<file path="config.mk">
export PLATFORM = asap7
export DESIGN_NAME = unary_decoder
export DESIGN_NICKNAME = d
export VERILOG_FILES = /design/src/rtl/unary_decoder.sv
export SDC_FILE = /design/constraint.sdc
export NUM_CORES = 1
export LEC_CHECK = 0
export BUFFER_PORTS_ARGS = -buffer_cell BUFx4_ASAP7_75t_R
export CAP_MARGIN = 20
export CORE_AREA = 1 1 7.9 9.5
export CORNER = TC
export DETAILED_ROUTE_END_ITERATION = 8
export DIE_AREA = 0 0 8.9 10.5
export PLACE_DENSITY = 0.64
export SYNTH_ARGS = -nofsm -noshare
export SYNTH_HDL_FRONTEND = slang
export SYNTH_SLANG_ARGS = --single-unit
</file>
<file path="constraint.sdc">
# times in ps, capacitances in fF
create_clock -name iClk -period 250 [get_ports iClk]
set_input_delay 25 -clock iClk [delete_from_list [all_inputs] [get_ports iClk]]
set_output_delay 25 -clock iClk [all_outputs]
set_load 0.5 [all_outputs]
</file>
<file path="src/rtl/unary_decoder.sv">
// Unary bitstream decoder: counts ones over back-to-back windows of
// 2^BITWIDTH enabled cycles and offers each window's count on a
// valid/ready output register, saturating the all-ones window to the
// largest representable value and flagging it on oSat.
module unary_decoder #(
  parameter int BITWIDTH = 8
) (
  input  logic                iClk,
  input  logic                iRst,
  input  logic                iEn,
  input  logic                iClr,
  input  logic                iBit,
  input  logic                iReady,
  output logic [BITWIDTH-1:0] oBin,
  output logic                oValid,
  output logic                oSat,
  output logic                oDrop
);

  // Window position and running count; the count needs one extra bit so a
  // window of all ones (2^BITWIDTH) is representable before saturation.
  logic [BITWIDTH-1:0] wcntReg, wcntNext;
  logic [BITWIDTH:0]   accReg, accNext;

  // Output register state.
  logic [BITWIDTH-1:0] binReg, binNext;
  logic                validReg, validNext;
  logic                satReg, satNext;
  logic                dropReg, dropNext;

  // The window phase is derived from the counter: the last slot is when
  // every counter bit is set.
  logic isLast;
  assign isLast = (wcntReg == {BITWIDTH{1'b1}});

  // Count including the bit presented in the final slot of the window.
  logic [BITWIDTH:0] result;
  assign result = accReg + {{BITWIDTH{1'b0}}, iBit};

  // A window completes on an enabled final slot unless a clear cancels it.
  logic complete;
  assign complete = iEn && isLast && !iClr;

  // Saturation: the top result bit only ever sets alone (exactly 2^BITWIDTH),
  // so OR-ing it into every lower bit yields 2^BITWIDTH-1 in that case.
  logic [BITWIDTH-1:0] satBin;
  genvar gi;
  generate
    for (gi = 0; gi < BITWIDTH; gi++) begin : gSat
      assign satBin[gi] = result[gi] | result[BITWIDTH];
    end
  endgenerate

  // Next-state: window advance, result hand-off and drop tracking.
  always_comb begin
    wcntNext  = wcntReg;
    accNext   = accReg;
    binNext   = binReg;
    validNext = validReg;
    satNext   = satReg;
    dropNext  = dropReg;

    if (iClr) begin
      // Clear discards the partial window and any pending result, but the
      // last presented value stays visible on oBin/oSat.
      wcntNext  = '0;
      accNext   = '0;
      validNext = 1'b0;
      dropNext  = 1'b0;
    end else begin
      if (iEn) begin
        if (isLast) begin
          wcntNext = '0;
          accNext  = '0;
        end else begin
          wcntNext = wcntReg + {{(BITWIDTH-1){1'b0}}, 1'b1};
          accNext  = result;
        end
      end

      if (complete) begin
        if (!validReg || iReady) begin
          // Output is free, or being consumed on this very edge.
          binNext   = satBin;
          satNext   = result[BITWIDTH];
          validNext = 1'b1;
        end else begin
          // Consumer still holds the previous result: discard the new one.
          dropNext = 1'b1;
        end
      end else if (validReg && iReady) begin
        validNext = 1'b0;
      end
    end
  end

  // State registers with synchronous reset dominating every other input.
  always_ff @(posedge iClk) begin
    if (iRst) begin
      wcntReg  <= '0;
      accReg   <= '0;
      binReg   <= '0;
      validReg <= 1'b0;
      satReg   <= 1'b0;
      dropReg  <= 1'b0;
    end else begin
      wcntReg  <= wcntNext;
      accReg   <= accNext;
      binReg   <= binNext;
      validReg <= validNext;
      satReg   <= satNext;
      dropReg  <= dropNext;
    end
  end

  assign oBin   = binReg;
  assign oValid = validReg;
  assign oSat   = satReg;
  assign oDrop  = dropReg;

endmodule

</file>
Yosys cells after proc, flatten, opt, wreduce, memory -nomap -nowiden

Index checks and enable logic that the tools add are counted.

Reduce and logical (&&, ||, !) cells: 11
Multiplexer cells: 5
Add/subtract/negate cells: 2
Equality and inequality tests: 2
Bitwise logic cells: 10

Operators by type and width:

| operator            | count |
|---|---|
| $add 9x1->9         | 1 |
| $mux 9              | 1 |
| $add 8x1->8 const B | 1 |
| $eq 8x8->1 const B  | 1 |
| $mux 8              | 1 |
| $or 1x1->1          | 8 |
| $reduce_and 2->1    | 2 |
| $logic_and 1x1->1   | 3 |
| $mux 1              | 3 |
| $reduce_and 3->1    | 1 |
| $logic_not 1->1     | 2 |
| $ne 2x1->1 const B  | 1 |
| $not 1->1           | 2 |
| $reduce_bool 2->1   | 1 |
| $reduce_or 2->1     | 1 |
| $logic_or 1x1->1    | 1 |

Input bits: 6
Word-level logic and storage cells: 36
Output and inout port bits: 11
Register bits: 28

Longest topological paths before layout

Gate-level depths: netlist (run 1).

Depth after elaboration: 5
Depth in mapped cells: 6
Mapped depth without buffers: 5

Worst setup path before layout (run 1)

OpenSTA, ideal clock, no wires.

Path type: flip-flop to flip-flop
Start point: register wcntReg[0]
End point: register satReg, in the netlist oSat
Period minus slack after synthesis: 280.2 ps
Path slack: -30.2 ps
Data required time: 228.6 ps
Path buffers: 1
Cell stages (with the launch flop): 7
Setup time: 21.4 ps
Data arrival time: 258.8 ps
Cells stage by stage: DFFHQNx1 -> OR4x1 -> OR4x1 -> OR3x1 -> BUFx6f -> OR3x1 -> AOI21x1

Word-level cells in the longest chain between the ends: 4

Ends and longest elaborated chain:

| item                              | RTL line | RTL |
|---|---|---|
| from (decl)                       | 22       | `logic [BITWIDTH-1:0] wcntReg, wcntNext;` |
| from (signal assigned)            | 107      | `wcntReg <= wcntNext;` |
| $eq 8x8->1                        | 34       | `assign isLast = (wcntReg == {BITWIDTH{1'b1}});` |
| $logic_and 1x1->1 (2 in series)   | 42       | `assign complete = iEn && isLast && !iClr;` |
| $reduce_and 3->1 (no source line) | n/a      |  |
| to (signal assigned)              | 111      | `satReg <= satNext;` |
| to (decl)                         | 28       | `logic satReg, satNext;` |

Every way passes these cells.
A chain may end at the register's enable or synchronous reset.

Worst setup path after layout (run 1)

Start point: register accReg[3]
End point: register binReg[6], in the netlist oBin[6]

Word-level cells in the longest chain between the ends: 2

Ends and longest elaborated chain:

| item                   | RTL line | RTL |
|---|---|---|
| from (decl)            | 23       | `logic [BITWIDTH:0] accReg, accNext;` |
| from (signal assigned) | 108      | `accReg <= accNext;` |
| $add 9x1->9            | 38       | `assign result = accReg + {{BITWIDTH{1'b0}}, iBit};` |
| $or 1x1->1             | 50       | `assign satBin[gi] = result[gi] \| result[BITWIDTH];` |
| to (signal assigned)   | 109      | `binReg <= binNext;` |
| to (decl)              | 26       | `logic [BITWIDTH-1:0] binReg, binNext;` |

Every way passes these cells.

==> results of run 1 <==
## state kept, by name, summed over array words and instances (netlist names)
name and count:
oValid 1, accReg 9, oBin 8, oDrop 1, oSat 1, wcntReg 8
## cell usage after synthesis
master / instances
DFFHQNx1: 28
INVx1: 17
OA21x2: 12
AND3x1: 11
OR3x1: 11
NOR2x1: 10
OR2x2: 9
AOI221x1: 7
NAND2x1: 7
OR4x1: 6
AND2x2: 5
AOI21x1: 4
BUFx2: 4
XNOR2x2: 4
OAI22x1: 3
XOR2x2: 3
BUFx6f: 2
OA211x2: 2
OAI21x1: 2
AND4x1: 1
AND5x1: 1
AO21x1: 1
AOI211x1: 1
NOR3x1: 1
## layout by cell type (no fill, tap or decap)
master,count
AND2x2,5
AND3x1,11
AND4x1,1
AND5x2,1
AO21x1,1
AOI211x1,1
AOI21x1,4
AOI221x1,7
BUFx2,5
BUFx3,28
BUFx4,16
BUFx6f,2
DFFHQNx1,28
INVx1,17
INVx3,1
NAND2x1,7
NOR2x1,10
NOR3x1,1
OA211x2,2
OA21x2,12
OAI21x1,2
OAI22x1,3
OR2x2,9
OR3x1,11
OR4x1,6
XNOR2x2,4
XOR2x2,3
## layout make-up
type,count,area share
repair buffers,48,0.169
flip-flops and latches,28,0.305
well taps,62,0.0676
multi-input cells,101,0.419
clock buffers,3,0.00818
clock inverters,1,0.00273
inverters,17,0.0278
## metrics by stage
stage	cell area, um^2	cells	power [W]	hold WS [ps]
global placement	25.4	246	0.000154	55.2
global route	26.7	260	0.000210	5.92
finish	26.7	260	0.000204	6.80
detailed placement	25.4	246	0.000154	55.5
CTS	26.0	253	0.000205	0.0368
floorplan	20.5	152	0.000148	40.7
## kinds of logic (layout without fill, tap and decap cells)
family	after synthesis	count (layout)
flip-flops	28	28
buffers and inverters	23	69
XOR/XNOR	7	7
AO/OA/AOI/OAI	32	32
AND/OR/NAND/NOR	62	62
## worst max path at each step
| stage | start | to |
|---|---|---|
| after global placement | accReg[2]$_SDFFE_PP0P_ | oBin[3]$_SDFFE_PP0P_ |
| after floorplan | wcntReg[0]$_SDFFE_PP0P_ | oSat$_SDFFE_PP0P_ |
| final | accReg[3]$_SDFFE_PP0P_ | oBin[6]$_SDFFE_PP0P_ |
| after CTS | accReg[2]$_SDFFE_PP0P_ | oBin[6]$_SDFFE_PP0P_ |
| after global routing | accReg[2]$_SDFFE_PP0P_ | oBin[6]$_SDFFE_PP0P_ |
| after detailed placement | accReg[2]$_SDFFE_PP0P_ | oBin[0]$_SDFFE_PP0P_ |
## critical path: cells and delay by family (launching register included)
family | cells | cell delay [ps]
flops | 1 | 64
simple gates | 2 | 87
compound gates | 3 | 88
## power by group through the flow
stage                     clock [W]  combinational (W)  sequential (W)
after floorplan                   0         0.00000992        0.000138
after global placement            0          0.0000152        0.000138
after detailed placement          0          0.0000153        0.000138
after CTS                 0.0000568          0.0000156        0.000132
after global routing      0.0000606          0.0000166        0.000132
final                     0.0000562          0.0000159        0.000132
## metal layers
metal	global-route usage	routed length, um	vias up
M3	0.112	207	49
M4	0.0139	21	7
M6	0	0	0
M5	0.0142	5	0
M1	-	-	616
M2	0.105	142	807
M7	0	0	-
## what timing repair did
action	4_1_cts	5_1_grt
setup endpoints to repair	9	10
pin swaps	6	9
setup buffers	2	6
hold buffers	1	1
gates cloned	0	0
endpoints found under the hold margin	9	1
resized for setup	0	1
==> flow_summary.yaml, run 1 <==
synthesis:
  yosysSeqAreaShare: 0.398
  synth-simple-area-share: 0.274
  synth_xor_area_frac: 0.0547
  yosys-top-cells-area: "DFFHQNx1 40%, AOI221x1 7.0%, OA21x2 6.0%, AND3x1 4.7%, OR3x1 4.7%"
  synth.top_cell.area_share: 0.398
  yosys_warnings: 1
  ys_seq_elements: 28
  syn_nets: 158
  syn_area_per_cell_um2: 0.135
  syn_inst: 152
  synth_top_area_cell: "DFFHQNx1"
  syn_area_um2: 20.5
  synth_cell_types: 24
  synth_fa_ha_area_frac: 0
  synth_comb_area_leader: "simple AND/OR/NAND/NOR gates"
  synth_compound_area_frac: 0.209
place:
  place.gp.congestion: 0.490
  port-buffer-count: 16
  dp_hpwl_um: 294
  pre_cts_slack_ps: -1.26
floorplan:
  die_x_um: 8.90
  start_util: 0.358
  die_h_um: 10.5
  ios: 17
  core_area_um2: 57.4
  num_rows: 31
  dieArea_um2: 93.5
worst_setup_path:
  cpPeakStageDelay_ps: 64
  rrSetupSlack_ps: -6
  crit_path_end_kind: "flip-flop"
  cp_max_fo: 7
  worstReg2RegEnd: "oBin[6]$_SDFFE_PP0P_"
  r2r_start: "accReg[3]$_SDFFE_PP0P_"
  start_kind: "flip-flop"
  crit_chain: "OR4x1 > OR4x1 > OA21x2 > OA21x2 > AOI221x1"
  cp_data_required_time_ps: 288
  critPathKind: "flip-flop to flip-flop"
  reg2reg_depth: 5
  cp_slowest_cell: "DFFHQNx1"
  cp_data_arrival_time_ps: 293
final_layout:
  final_layout_size_suffix_gt1_frac: 0.444
  n_fill_cell: 284
  fin_nets: 205
  multiInputGateArea_um2: 11.2
  fin_util: 0.466
  area_growth_pct: 30.3
  seqCellArea_um2: 8.16
  diodes: 0
status:
  status: "finished, violations left"
  violations: "setup timing"
clock_tree:
  cts_tree: "built"
  cts_made_buffers: 3
  cts_root_buf: "BUFx2"
  h-tree-depth: 1
  cts.clk_slew.worst_paths_ps: 50
  clock_sinks: 28
  insertion_delay_ps: 53
  clockBufferDepth: 2
power_and_ir_drop:
  p_leak_nw: 27.6
  irDropWorstVdd_mv: 2.54
  seqPwrFrac: 0.647
  intPower_w: 0.000153
  p_sw_w: 0.0000512
  swShare: 0.250
  pwr-share-clk: 0.275
  p_per_area_nw_per_um2: 7640
  p_comb_frac: 0.078
min_path:
  hold_depth: 3
  hp-start: "iRst"
  hold_path_class: "input pin to flip-flop"
  hold_end: "oSat$_SDFFE_PP0P_"
drt:
  routed_wl_um: 376
  drt_iter0_markers: 13
  drc: 0
  antenna_left: 0
  avgRoutedWirePerCell_um: 1.45
  vias_per_cell: 5.69
  drt-pass1-iter-count: 2
  vias: 1479
run:
  drv_cap: 0
sta:
  slew_headroom: 0.786
  fin_ws_ps: -5.65
  final_hold_viol_count: 0
  drv_slew: 0
  setup_viol: 9
  fin_crit_sh: 1.02
  period_needed_ps: 256
  max_freq_ghz: 3.91
  final.setup_skew_ps: 4.93
  rsz0062_at_grt: "yes"
  worstMarginPinSlew_ps: 68.4
  fin_tns_setup_ps: -27.1
global_route:
  grt_pass1_wl_um: 620
  overflow: 0
  grt_pass1_vias: 1443
  grt_max_degree: 17
  grt_usage: 0.0509
Note: power is estimated with default switching activity, not from simulation.
==> run 2: changes to the inputs <==
Settings changed: SKIP_LAST_GASP set to 1.
==> flow_summary.yaml, run 2 (synthesis results as in run 1) <==
worst_setup_path:
  cp_data_required_time_ps: 288
  critPathTopFamily: "compound AO/OA/AOI/OAI gates"
  critPathBufInv: 0
  cp_data_arrival_time_ps: 292
  cpPeakStageDelay_ps: 64
  cp_max_fo: 7
  cp_slowest_cell: "DFFHQNx1"
  crit_path_end_kind: "flip-flop"
  start_kind: "flip-flop"
  critPathKind: "flip-flop to flip-flop"
  crit_chain: "OR4x1 > OR4x1 > OA21x2 > OA21x2 > AOI221x1"
floorplan:
  core_area_um2: 57.4
  start_util: 0.358
  die_h_um: 10.5
  ios: 17
  dieArea_um2: 93.5
  die_x_um: 8.90
  num_rows: 31
global_route:
  grt_usage: 0.0509
  grt_pass1_vias: 1443
  grt_pass1_wl_um: 620
  overflow: 0
  grt_max_degree: 17
final_layout:
  seqCellArea_um2: 8.16
  area_growth_pct: 29.4
  final_layout_size_suffix_gt1_frac: 0.439
  n_fill_cell: 285
  fin_util: 0.463
  fin_nets: 205
  diodes: 0
  multiInputGateArea_um2: 11.0
  final_cell_mix: "28 x DFFHQNx1, 28 x BUFx3, 17 x INVx1, 16 x BUFx4, 12 x OA21x2"
  largest_reg_flops: 9
  largest-register: "accReg"
status:
  violations: "setup timing"
  status: "finished, violations left"
sta:
  max_freq_ghz: 3.92
  final.setup_skew_ps: 4.95
  final_hold_viol_count: 0
  drv_slew: 0
  fin_crit_sh: 1.02
  rsz0062_at_grt: "yes"
  slew_headroom: 0.786
  setup_viol: 9
  fin_ws_ps: -4.91
  period_needed_ps: 255
  fin_tns_setup_ps: -21.7
  worstMarginPinSlew_ps: 68.5
clock_tree:
  cts-resized-gates: 0
  cts_root_buf: "BUFx2"
  h-tree-depth: 1
  cts.clk_slew.worst_paths_ps: 50
  insertion_delay_ps: 53
  clockBufferDepth: 2
  cts_tree: "built"
  clock_sinks: 28
  cts_made_buffers: 3
drt:
  avgRoutedWirePerCell_um: 1.44
  drt_iter0_markers: 18
  antenna_left: 0
  drt-pass1-iter-count: 2
  vias_per_cell: 5.61
  drc: 0
  vias: 1458
  routed_wl_um: 374
power_and_ir_drop:
  irDropWorstVdd_mv: 2.53
  p_per_area_nw_per_um2: 7680
  p_leak_nw: 27.6
place:
  port-buffer-count: 16
  dp_hpwl_um: 294
  place.gp.congestion: 0.490
min_path:
  hold_path_class: "input pin to flip-flop"
run:
  drv_cap: 0
[run 2: cell count changes in the layout (fill, tap and decap cells not counted)]
cell	before	now
AND5x2	1	0
AND5x1	0	1
[run 2: timing repair]
item / CTS / global route
hold buffers: 1 / 1
setup buffers: 2 / 6
hold endpoints to repair: 9 / 1
pin swaps: 6 / 7
endpoints found under the setup margin: 9 / 10
[run 2: power by group]
part	leakage (nW)	total [W]	internal (W)	switching [W]
clock	0.281	0.0000560	0.0000143	0.0000417
combinational	21.2	0.0000158	0.00000700	0.00000880
sequential	6.13	0.000132	0.000132	0.000000377
total	27.6	0.000204	0.000153	0.0000509
[run 2: final timing paths]
| check | startpoint | end | slack [ps] | cells past startpoint |
|---|---|---|---|---|
| worst max-delay path | accReg[3]$_SDFFE_PP0P_ | oBin[6]$_SDFFE_PP0P_ | -5 | 5 |
| worst min-delay path | iRst | oSat$_SDFFE_PP0P_ | 7 | 3 |
| worst max register to register | accReg[3]$_SDFFE_PP0P_ | oBin[6]$_SDFFE_PP0P_ | -5 | 5 |
| worst min register to register | oBin[5]$_SDFFE_PP0P_ | oBin[5]$_SDFFE_PP0P_ | 58 | 1 |
[run 2: worst min-delay path, stage by stage]
cell,delay (ps)
BUFx2,13
BUFx4,29
AOI21x1,11
[run 2: final cells by class]
type	count	share of cell area
clock buffer	3	0.00823
clock inverter	1	0.00274
inverter	17	0.0280
multi-input combinational	101	0.415
sequential	28	0.307
tap	62	0.0681
timing repair buffer	48	0.170
[run 2: stage by stage]
| stage | power, W | instances | hold WS [ps] | instance area, um^2 | worst slack, ps |
|---|---|---|---|---|---|
| after floorplan | 0.000148 | 152 | 40.7 | 20.5 | -30.2 |
| after global placement | 0.000154 | 246 | 55.2 | 25.4 | 2.44 |
| after detailed placement | 0.000154 | 246 | 55.5 | 25.4 | -1.26 |
| after CTS | 0.000205 | 253 | 0.0368 | 26.0 | -5.08 |
| after global routing | 0.000209 | 260 | 5.92 | 26.6 | -14.7 |
| final | 0.000204 | 260 | 7.32 | 26.6 | -4.91 |
[run 2: per-layer routing]
metal / routed length [um] / part of all wire / track usage
M7: 0 / 0 / 0
M4: 23 / 0.061 / 0.0139
M2: 138 / 0.37 / 0.105
M3: 207 / 0.55 / 0.112
M5: 5 / 0.013 / 0.0142
M6: 0 / 0 / 0
